==> src/rtl/sha1_digest_serializer.sv <==
// sha1_digest_serializer: buffers sha1 result pulses in a FIFO and streams each
// one out as a 32-byte big-endian frame (id, 64-bit length, digest).
module sha1_digest_serializer #(
    parameter int DEPTH  = 4,
    parameter int DROP_W = 16
) (
    input  logic              clk,
    input  logic              rstn,
    input  logic              ivalid,
    input  logic [31:0]       iid,
    input  logic [60:0]       ilen,
    input  logic [159:0]      isha,
    output logic              tvalid,
    input  logic              tready,
    output logic              tlast,
    output logic [7:0]        tdata,
    output logic              busy,
    output logic [DROP_W-1:0] drop_cnt
);
    localparam int AW = $clog2(DEPTH);
    localparam int CW = AW + 1;
    typedef enum logic {IDLE, SEND} state_t;
    state_t            state_q;
    logic [255:0]      mem_q [DEPTH];
    logic              in_vld_q;
    logic [255:0]      in_data_q;
    logic [AW-1:0]     wr_q, rd_q;
    logic [CW-1:0]     count_q;
    logic [255:0]      frame_q;
    logic [4:0]        cnt_q;
    logic              tvalid_q, tlast_q;
    logic [DROP_W-1:0] drop_q;
    logic              full, push, xfer, last, pop;
    assign full = count_q == CW'(DEPTH);
    assign push = in_vld_q & ~full;
    assign xfer = tvalid_q & tready;
    assign last = xfer & (cnt_q == 5'd31);
    assign pop  = (count_q != '0) & ((state_q == IDLE) | last);
    assign tvalid   = tvalid_q;
    assign tlast    = tlast_q;
    assign tdata    = frame_q[255:248];
    assign busy     = (count_q != '0) | (state_q == SEND);
    assign drop_cnt = drop_q;
    always_ff @(posedge clk) begin
        if (push) mem_q[wr_q] <= in_data_q;
    end
    // Results are staged one cycle before the FIFO, so byte 0 appears two edges after capture.
    always_ff @(posedge clk or negedge rstn) begin
        if (!rstn) begin
            state_q   <= IDLE;
            in_vld_q  <= 1'b0;
            in_data_q <= '0;
            wr_q      <= '0;
            rd_q      <= '0;
            count_q   <= '0;
            frame_q   <= '0;
            cnt_q     <= '0;
            tvalid_q  <= 1'b0;
            tlast_q   <= 1'b0;
            drop_q    <= '0;
        end else begin
            in_vld_q  <= ivalid;
            in_data_q <= {iid, 3'b000, ilen, isha};
            if (push) wr_q <= wr_q + 1'b1;
            if (pop) rd_q <= rd_q + 1'b1;
            count_q <= count_q + CW'(push) - CW'(pop);
            if (in_vld_q && full && drop_q != '1) drop_q <= drop_q + 1'b1;
            // The frame register shifts left so the current byte is always its top octet.
            if (pop) begin
                frame_q  <= mem_q[rd_q];
                cnt_q    <= '0;
                tvalid_q <= 1'b1;
                tlast_q  <= 1'b0;
                state_q  <= SEND;
            end else if (last) begin
                frame_q  <= {frame_q[247:0], 8'h00};
                tvalid_q <= 1'b0;
                tlast_q  <= 1'b0;
                state_q  <= IDLE;
            end else if (xfer) begin
                frame_q <= {frame_q[247:0], 8'h00};
                cnt_q   <= cnt_q + 5'd1;
                tlast_q <= cnt_q == 5'd30;
            end
        end
    end
endmodule

==> config.mk <==
export PLATFORM = asap7
export DESIGN_NAME = sha1_digest_serializer
export DESIGN_NICKNAME = d
export VERILOG_FILES = /design/src/rtl/sha1_digest_serializer.sv
export SDC_FILE = /design/constraint.sdc
export NUM_CORES = 1
export LEC_CHECK = 0
export BUFFER_PORTS_ARGS = -buffer_cell BUFx2_ASAP7_75t_R
export CORE_ASPECT_RATIO = 1.75
export CORE_MARGIN = 2
export CORE_UTILIZATION = 45
export CORNER = BC
export CTS_BUF_LIST = BUFx4_ASAP7_75t_R BUFx8_ASAP7_75t_R
export DETAILED_ROUTE_END_ITERATION = 10
export PLACE_DENSITY_LB_ADDON = 0.08
export SYNTH_ARGS = -nofsm -noshare
export SYNTH_HDL_FRONTEND = slang
export SYNTH_SLANG_ARGS = --single-unit
==> constraint.sdc <==
# times in ps, capacitances in fF
create_clock -name clk -period 258 [get_ports clk]
set_clock_uncertainty 5 [all_clocks]
set_input_delay 12.9 -clock clk [delete_from_list [all_inputs] [get_ports clk]]
set_output_delay 12.9 -clock clk [all_outputs]
set_load 2 [all_outputs]
==> results.md, run 1 <==
* Status: finished, violations left
* Failing checks: negative setup slack
* Final net count at 9,890
* Leak at 0.722 µW
* Post-synthesis simple-gate area fraction at 0.165
* Syn Area/Cell at 0.149 µm²
* Pwr dens at 32,900 mW/mm²
* Data required time of the critical path at 334 ps
* WP buf/inv at 3
* Worst-Margin Slew at 168 ps
* Core area at 0.00214 mm²
* Largest cells by area after synthesis: DFFHQNx1 (30%), DFFASRHQNx1 (21%), AND2x2 (9.2%)
* Post-synthesis sequential area ratio at 0.516
* Largest family of logic cells by synthesized area: compound AO/OA/AOI/OAI gates
* Avg WL per Cell at 2.52 µm
* Die W at 39.1 µm
* Worst hold path class: input pin to flip-flop
* Global-route wire length before repair at 36,700 µm
* Area Growth Syn to Fin at 28.4%
* Hold slack at 9.53 ps
* CP endpoint kind: flip-flop
* Crit-path max cell delay at 45 ps
* CP Data Arrival Time at 336 ps
* Delay-heaviest family, CP: buffers and inverters
* Post-DP HPWL at 15,400 µm
* Synth area leader: DFFHQNx1
* TritonCTS clock tree: built
* Setup ws final at -2.20 ps
* Total iterations of the first detailed-routing run at 4
* M3 routed WL at 14,200 µm
* Maximum vdd ir drop at 8890 µV
* Root Driver: BUFx8
* CTS clk-pin slew, worst paths at 12 ps
* Setup violators final at 17
* Tcrit/Tclk final at 1.01
* Wire length on M4 at 1850 µm
* Count of final max-slew check failures at 0
* Crit-path max FO at 36
* Routability Congestion at 0.564
* Worst-Skew Late Latency at 97 ps
* GRT overflow at 0
* CTS Buf Count at 173
* Seq cells post-synth at 1,552
* Ports at 284
* Critical-path cell list: BUFx3 -> NAND2x2 -> BUFx4f -> OAI21x1 -> OR3x4 -> BUFx24 -> AOI21x1
* Top_reg_cell synth: DFFHQNx1
* Pwr Total at 41,000 µW
* DRT Wirelength at 26,000 µm
* Post-synthesis adder-cell area fraction at 0.000211
* Top cell type's share of synthesized area at 0.305
* Slowest stage cell, crit path: DFFASRHQNx1
* Post-Syn Area at 969 µm²
* Vias per cell at 6.94
* Yosys cell types at 36
* Post-route minimum period at 260 ps
* Final Hold Viols at 0
* Most common cell in the netlist: AND2x2
* Detail Route Antenna Nets at 0
* Pin count of the biggest net entering global routing at 59
* Fmax at 3840 MHz
* FP Rows at 226
* Via count of the routed design at 71,700
* Vias in the first global route at 63,600
* Share of layout cells above drive strength 1 at 0.518
* Post-synthesis compound-gate area fraction at 0.250
* Die height at 65.4 µm
* Die Area at 0.00255 mm²
* Ys Warns at 1
* Post-Syn Instances at 6,501
* Max cap viols at 0
* Port Buf Inserts at 283
* Setup CP Type: flip-flop to flip-flop
* Synth top cells by count: AND2x2 (1,018), DFFHQNx1 (1,012), AOI21x1 (761), INVx1 (543), DFFASRHQNx1 (540)
* Fraction of registers with async set/reset at 0.348
* Remaining DRCs at 0
* Initial Util at 0.454
* Worst setup SP type: flip-flop
* Max-slew headroom at 0.475
* RSZ-0062 raised after global routing: true
* Clock Tree Buf Depth at 4
* Initial DRC count at 1,346
* Ant. Diodes at 0
* CTS Sinks at 1,552
* H-Tree Depth at 4
* Total track usage at 0.112
* M2 WL at 9310 µm
* XOR/XNOR Fraction of Synth Area at 0.00322
[what timing repair did]
action | in CTS | in global routing
setup buffers | 2 | 18
hold buffers | 1604 | 702
gates cloned | 0 | 2
pin swaps | 0 | 26
gates resized for setup | 4 | 15
endpoints found under the hold margin | 952 | 238
endpoints found under the setup margin | 22 | 152
[final cells by class]
class                   count  area [µm²]
multi-input cells        3889         406
flip-flops and latches   1552         500
repair buffers           2932         228
tie cells                 540        23.6
clock inverters            25        1.57
inverters                 544        23.9
clock buffers             283        44.2
well taps                 566        16.5
fillers                 10100         891
[logic make-up after synthesis]
group	Yosys count
AOI/OAI and AO/OA	2045
DFF	1552
adders and majority gates	1
and+or+nand+nor	1823
buffers and inverters	1060
xor gates and xnor gates	19
other	1
[registers in the layout (all words and copies together), names as in the netlist]
| name | flops |
|---|---|
| cnt_q | 5 |
| count_q | 3 |
| drop_cnt | 16 |
| frame_q | 256 |
| in_data_q | 253 |
| in_vld_q | 1 |
| mem_q | 1012 |
| rd_q | 2 |
| tlast | 1 |
| tvalid | 1 |
| wr_q | 2 |
[final timing paths]
check,start,endpoint,slack [ps],cells past startpoint
min,ilen[3],in_data_q[163],10,9
min in group asynchronous,rstn,frame_q[50],15,8
min reg2reg,mem_q[3][37],mem_q[3][37],30,1
max reg2reg,count_q[0],mem_q[3][38],-2,7
max in group asynchronous,rstn,frame_q[176],101,9
max,count_q[0],mem_q[3][38],-2,7
[stage by stage]
| stage | cells | area, µm² | TNS, ps | utilization | worst slack [ps] |
|---|---|---|---|---|---|
| 3_3_place_gp | 7695 | 1030 | -2.66 | 0.481 | -1.51 |
| 6_report | 10300 | 1240 | -20.7 | 0.583 | -2.20 |
| 4_1_cts | 9609 | 1190 | 0 | 0.557 | 0.0345 |
| 3_5_place_dp | 7695 | 1030 | -13.0 | 0.481 | -3.50 |
| 5_1_grt | 10300 | 1240 | -26.4 | 0.583 | -2.27 |
| 2_1_floorplan | 7040 | 992 | -13.6 | - | -7.98 |
[power by group]
group	internal, µW	total, µW	switching, µW
clock	4360	7680	3320
sequential	15400	18000	2610
combinational	7830	15300	7500
total	27600	41000	13400
[layer usage]
metal,up-vias,GRT usage,part of all wire
M1,27400,-,-
M2,40500,0.243,0.36
M3,3342,0.257,0.55
M4,438,0.0209,0.071
M5,0,0.0201,0.024
M6,0,0,0
M7,-,0,0
[tightest hold or removal path, cell delays in order]
cell   delay, ps
BUFx2         11
BUFx2         12
BUFx2         12
BUFx2         12
BUFx2         12
BUFx2         12
BUFx2         13
BUFx2         13
BUFx2         12
[cell usage in the layout, fill, tap and decap left out, types with 9 or more instances in the layout]
master and count:
TIEHIx1 540, AND3x1 246, OAI22x1 9, BUFx8 211, NAND2x1 513, BUFx4 74
BUFx3 202, INVx2 16, AOI211x1 245, AO21x1 255, INVx1 544, DFFASRHQNx1 540
OA21x2 265, OR3x1 12, AND2x2 1018, XNOR2x2 12, AOI21x1 761, BUFx6f 127
OA211x2 501, BUFx2 2588, DFFHQNx1 1012
Note: power is estimated with default switching activity, not from simulation.
==> run 2, diff against run 1 <==
CORE_MARGIN = unset   (was 2)
SLEW_MARGIN = 40   (was unset)
==> results.md, run 2 (synthesis results as in run 1) <==
* Share of layout cells above drive strength 1 at 0.516 (-0.00205)
* Clock power frac at 0.188 (about the same)
* Die height at 63.4 µm (-3.1%)
* Final Hold Viols at 0 (unchanged)
* Max cap viols at 0 (unchanged)
* CP endpoint kind: flip-flop
* Vias per cell at 6.91 (-0.35%)
* Setup violators final at 4 (-13)
* Hold slack at 9.76 ps (+0.226 ps)
* Most frequent cells in the layout: BUFx2 (2,567), DFFHQNx1 (1,012), AND2x2 (1,010)
* Reg2Reg Depth at 6 (-1)
* Ports at 284 (unchanged)
* Sequential power share at 0.437 (-0.002)
* Worst slack, placed at 0.851 ps (+4.35 ps)
* CTS Sinks at 1,552 (unchanged)
* Total iterations of the first detailed-routing run at 4 (unchanged)
* Reg2reg setup slack at -2 ps (about the same)
* DRT Wirelength at 25,200 µm (-3.3%)
* Die W at 37.1 µm (-5.1%)
* Final net count at 9,853 (-0.37%)
* Count of final max-slew check failures at 0 (unchanged)
* Commonest non-fill, non-tap cell in the layout: BUFx2
* Internal power at 27,700 µW (+0.50%)
* Port Buf Inserts at 283 (unchanged)
* Remaining DRCs at 0 (unchanged)
* Area Growth Syn to Fin at 28.4% (about the same)
* Post-DP HPWL at 15,100 µm (-2.2%)
* Die Area at 0.00235 mm² (-8.0%)
* Largest regs: mem_q: 1012 flops, frame_q: 256 flops, in_data_q: 253 flops
* Status: finished, violations left
* Pwr Total at 41,100 µW (+0.32%)
* TritonCTS clock tree: built
* Crit Reg-Reg Endpoint: drop_cnt[9]
* CP Data Arrival Time at 340 ps (+3 ps)
* Detail Route Antenna Nets at 0 (unchanged)
* Largest Register: mem_q
* FP Rows at 227 (+0.44%)
* CTS Buf Count at 173 (unchanged)
* Clock Tree Buf Depth at 4 (unchanged)
* Setup TNS Final at -4.74 ps (+16.0 ps)
* Vias in the first global route at 63,100 (-0.80%)
* RSZ-0062 raised after global routing: true
* H-Tree Depth at 4 (unchanged)
* Post-route minimum period at 260 ps (+0.0933 ps)
* Pin count of the biggest net entering global routing at 86 (+46%)
* Switch share at 0.326 (-0.00121)
* Core area at 0.00215 mm² (+0.60%)
* Global-route wire length before repair at 36,000 µm (-1.9%)
* Failing checks: negative setup slack
* Pwr dens at 33,100 mW/mm² (+0.34%)
* GRT overflow at 0 (unchanged)
* Initial DRC count at 1,367 (+1.6%)
* Hold endpoint: in_data_q[189]
* Root Driver: BUFx8
* Worst r2r src: drop_cnt[1]
* Total track usage at 0.119 (+0.00700)
* CTS clk-pin slew, worst paths at 14 ps (about the same)
* Worst setup SP type: flip-flop
* Crit-path max FO at 13 (-64%)
* Tcrit/Tclk final at 1.01 (about the same)
* Min-delay src: ilen[29]
* Maximum vdd ir drop at 9450 µV (+6.3%)
* Setup ws final at -2.29 ps (-0.0933 ps)
* Leak at 0.722 µW (about the same)
* Ant. Diodes at 0 (unchanged)
* Max-slew headroom at 0.453 (-0.0216)
* Routability Congestion at 0.551 (-2.2%)
* Via count of the routed design at 71,200 (-0.65%)
* Psw at 13,400 µW (about the same)
* Worst-Margin Slew at 175 ps (+6.92 ps)
* Setup CP Type: flip-flop to flip-flop
* Layout Cells excl Fill at 10,300 (-0.30%)
* Avg WL per Cell at 2.44 µm (-3.1%)
* Largest register FFs at 1,012 (unchanged)
* Initial Util at 0.451 (-0.00269)
* Worst-Skew Late Latency at 99 ps (+2 ps)
* Combinational share of power at 0.375 (about the same)
* Data required time of the critical path at 337 ps (+3 ps)
* Hold path cells at 9 (unchanged)
* Placed insts at 7,684 (-0.14%)
* Fmax at 3840 MHz (about the same)
* Worst hold path class: input pin to flip-flop
[run 2: changes by cell type in the layout (fill, tap and decap cells not counted), moves of 2 or more]
| cell | before | now |
|---|---|---|
| NAND2x1 | 513 | 509 |
| AND2x4 | 0 | 8 |
| BUFx2 | 2588 | 2567 |
| BUFx3 | 202 | 179 |
| BUFx6f | 127 | 134 |
| BUFx8 | 211 | 214 |
| INVx2 | 16 | 9 |
| BUFx4f | 5 | 0 |
| NAND2x2 | 1 | 5 |
| INVx1 | 544 | 551 |
| BUFx16f | 0 | 2 |
| BUFx10 | 1 | 5 |
| AND2x2 | 1018 | 1010 |
[run 2: cell type report]
class                           count  area [µm²]
Fill cell                       10100         904
Sequential cell                  1552         500
Multi-Input combinational cell   3888         407
Timing Repair Buffer             2896         227
Clock buffer                      286        44.7
Inverter                          544        23.9
Tie cell                          540        23.6
Tap cell                          568        16.6
Clock inverter                     26        1.55
[run 2: worst max-delay path, stage by stage, from the launching register on]
cell         delay [ps]
DFFASRHQNx1          53
OR5x1                47
OR4x2                46
OAI21x1              15
BUFx3                25
OR4x1                22
XNOR2x2              24
[run 2: what timing repair did]
action                                  CTS  global route
cloned                                    0             2
pin swaps                                 0             9
gates resized for setup                   4            30
setup buffers                             5            11
setup endpoints to repair                52           148
hold buffers                           1601           685
endpoints found under the hold margin   974           238
[run 2: worst max path at each step]
stage	startpoint	end	depth (start not counted)
6_report	drop_cnt[1]	drop_cnt[9]	6
2_1_floorplan	cnt_q[1]	count_q[2]	9
3_3_place_gp	count_q[1]	mem_q[1][127]	7
4_1_cts	count_q[0]	busy	3
3_5_place_dp	count_q[1]	mem_q[1][127]	7
5_1_grt	drop_cnt[1]	drop_cnt[10]	6
[run 2: per-stage QoR]
stage | cell area [µm²] | utilization
after CTS | 1190 | 0.554
after floorplan | 992 | -
after global routing | 1240 | 0.579
final | 1240 | 0.579
after global placement | 1030 | 0.478
after detailed placement | 1030 | 0.478
[run 2: metal layers]
layer / track usage / wire [µm] / up-vias
M6: 0 / 0 / 0
M3: 0.272 / 13700 / 3280
M4: 0.0209 / 1730 / 413
M2: 0.265 / 9190 / 40200
M1: - / - / 27300
M7: 0 / 0 / -
M5: 0.0182 / 495 / 0
[run 2: power by group through the flow]
stage | clock network (µW) | logic, µW | registers [µW]
2_1_floorplan | 0 | 12400 | 17900
3_3_place_gp | 0 | 14300 | 18200
3_5_place_dp | 0 | 14400 | 18200
4_1_cts | 7780 | 15000 | 18000
5_1_grt | 8060 | 16200 | 18200
6_report | 7720 | 15400 | 18000
==> run 3, diff against run 2 <==
CTS_BUF_LIST = BUFx16f_ASAP7_75t_R   (was BUFx4_ASAP7_75t_R BUFx8_ASAP7_75t_R)
==> results.md, run 3 (synthesis results as in run 1) <==
* Routability Congestion at 0.551 (unchanged)
* Failing checks: negative setup slack
* WP buf/inv at 3 (+2)
* M2 Use GR at 0.262 (-0.00272)
* M3 Resource Use GR at 0.270 (-0.00219)
* Commonest non-fill, non-tap cell in the layout: BUFx2
* Pin count of the biggest net entering global routing at 86 (unchanged)
* Delay-heaviest family, CP: compound AO/OA/AOI/OAI gates
* Slowest stage cell, crit path: OA211x2
* Root Driver: BUFx16f
* Avg WL per Cell at 2.46 µm (+0.84%)
* CTS Buf Count at 75 (-57%)
* Fin util at 0.556 (-0.0232)
* Max-slew headroom at 0.458 (+0.00521)
* Post-route minimum period at 270 ps (+9.68 ps)
* Maximum vdd ir drop at 12,400 µV (+31%)
* Die W at 37.1 µm (unchanged)
* Layout Cells excl Fill at 9,645 (-6.4%)
* Crit-path max FO at 79 (+66)
* Status: finished, violations left
* Setup violators final at 28 (+24)
* Ant. Diodes at 0 (unchanged)
* GR Util M4 at 0.0168 (-0.00415)
* Placed insts at 7,684 (unchanged)
* CTS Sinks at 1,552 (unchanged)
* Total track usage at 0.117 (-0.00258)
* Core area at 0.00215 mm² (unchanged)
* Reg2reg setup slack at -12 ps (-10 ps)
* GRT overflow at 0 (unchanged)
* Port Buf Inserts at 283 (unchanged)
* Largest Register: mem_q
* Total iterations of the first detailed-routing run at 4 (unchanged)
* Busiest layer in global routing: M3
* Final net count at 9,274 (-5.9%)
* Via count of the routed design at 67,500 (-5.3%)
* Die height at 63.4 µm (unchanged)
* CP endpoint kind: flip-flop
* Setup ws final at -12.0 ps (-9.68 ps)
* Pwr dens at 33,100 mW/mm² (about the same)
* Fmax at 3700 MHz (-3.6%)
* Worst slack, placed at 0.851 ps (unchanged)
* Most used cell, CP: OA211x2
* Largest register FFs at 1,012 (unchanged)
* Initial DRC count at 1,359 (-0.59%)
* Initial Util at 0.451 (unchanged)
* Die Area at 0.00235 mm² (unchanged)
* Final Hold Viols at 0 (unchanged)
* TritonCTS clock tree: built
* Worst-Skew Late Latency at 78 ps (-20 ps)
* Ports at 284 (unchanged)
* CP Data Arrival Time at 329 ps (-11 ps)
* Worst-Margin Slew at 173 ps (-1.67 ps)
* Largest regs: mem_q: 1012 flops, frame_q: 256 flops, in_data_q: 253 flops
* Vias per cell at 7.00 (+1.2%)
* Global-route wire length before repair at 35,200 µm (-2.0%)
* Data required time of the critical path at 317 ps (-21 ps)
* Leak at 0.692 µW (-4.1%)
* FP Rows at 227 (unchanged)
* Max cap viols at 0 (unchanged)
* Pwr Total at 39,500 µW (-4.0%)
* Crit-path max cell delay at 65 ps (+12 ps)
* CTS clk-pin slew, worst paths at 16 ps (+3 ps)
* Post-DP HPWL at 15,100 µm (unchanged)
* Tcrit/Tclk final at 1.05 (+0.0375)
* H-Tree Depth at 3 (-1)
* RSZ-0062 raised after global routing: true
* Vias in the first global route at 62,000 (-1.8%)
* Clock Tree Buf Depth at 3 (-1)
* Setup CP Type: flip-flop to flip-flop
* Critical-path cell list: BUFx6f -> BUFx10 -> OA211x2 -> INVx1 -> OA211x2 -> AOI211x1
* Remaining DRCs at 0 (unchanged)
* Share of layout cells above drive strength 1 at 0.480 (-0.0364)
* Area Growth Syn to Fin at 23.2%
* Worst setup SP type: flip-flop
* DRT Wirelength at 23,800 µm (-5.6%)
* Count of final max-slew check failures at 0 (unchanged)
* Worst hold path class: input pin to asynchronous set/reset pin
* Most frequent cells in the layout: BUFx2 (2,087), AND2x2 (1,012), DFFHQNx1 (1,012)
* Detail Route Antenna Nets at 0 (unchanged)
[run 3: worst paths after layout]
path / startpoint / end / depth (start not counted)
max: rd_q[1] / frame_q[69] / 6
min: rstn / in_data_q[163] / 7
max reg2reg: rd_q[1] / frame_q[69] / 6
min reg2reg: mem_q[2][154] / mem_q[2][154] / 1
max in group asynchronous: rstn / frame_q[232] / 10
min in group clk: isha[97] / in_data_q[97] / 7
[run 3: timing repair]
item / in CTS / in global routing
setup buffers: 3 / 11
gates resized for setup: 2 / 33
hold buffers: 1568 / 237
cloned: 0 / 2
hold endpoints to repair: 641 / 240
setup endpoints to repair: 44 / 175
pin swaps: 0 / 7
[run 3: metal layers]
| metal | vias to the layer above | share of wire | wire [µm] |
|---|---|---|---|
| M7 | - | 0 | 0 |
| M6 | 0 | 0 | 0 |
| M5 | 0 | 0.014 | 344 |
| M4 | 276 | 0.059 | 1400 |
| M3 | 2772 | 0.55 | 13100 |
| M2 | 38400 | 0.38 | 8930 |
| M1 | 26100 | - | - |
[run 3: final cells by class]
| cell class | count | area [µm²] |
|---|---|---|
| clock buffer | 84 | 26.9 |
| clock inverter | 54 | 3.89 |
| fill | 10400 | 954 |
| inverter | 544 | 23.9 |
| multi-input combinational | 3888 | 407 |
| sequential | 1552 | 500 |
| tap | 568 | 16.6 |
| tie | 540 | 23.6 |
| timing repair buffer | 2415 | 192 |
[run 3: where the power goes]
group          leakage, µW  switching, µW  internal, µW
registers            0.211           2600         15300
logic                0.452           7430          7790
clock network       0.0295           3260          3050
total                0.692          13300         26200
[run 3: worst min-delay path, delay by kind of cell]
family                 cells  cell delay, ps
buffers and inverters      7              98
[run 3: stage by stage]
| stage | instance area, µm² | hold WS [ps] | TNS [ps] |
|---|---|---|---|
| 4_1_cts | 1170 | -26.6 | 0 |
| 6_report | 1190 | 5.24 | -130 |
| 2_1_floorplan | 992 | -9.00 | -13.6 |
| 3_5_place_dp | 1030 | 9.01 | 0 |
| 5_1_grt | 1190 | -0.200 | -54.4 |
| 3_3_place_gp | 1030 | 8.93 | 0 |
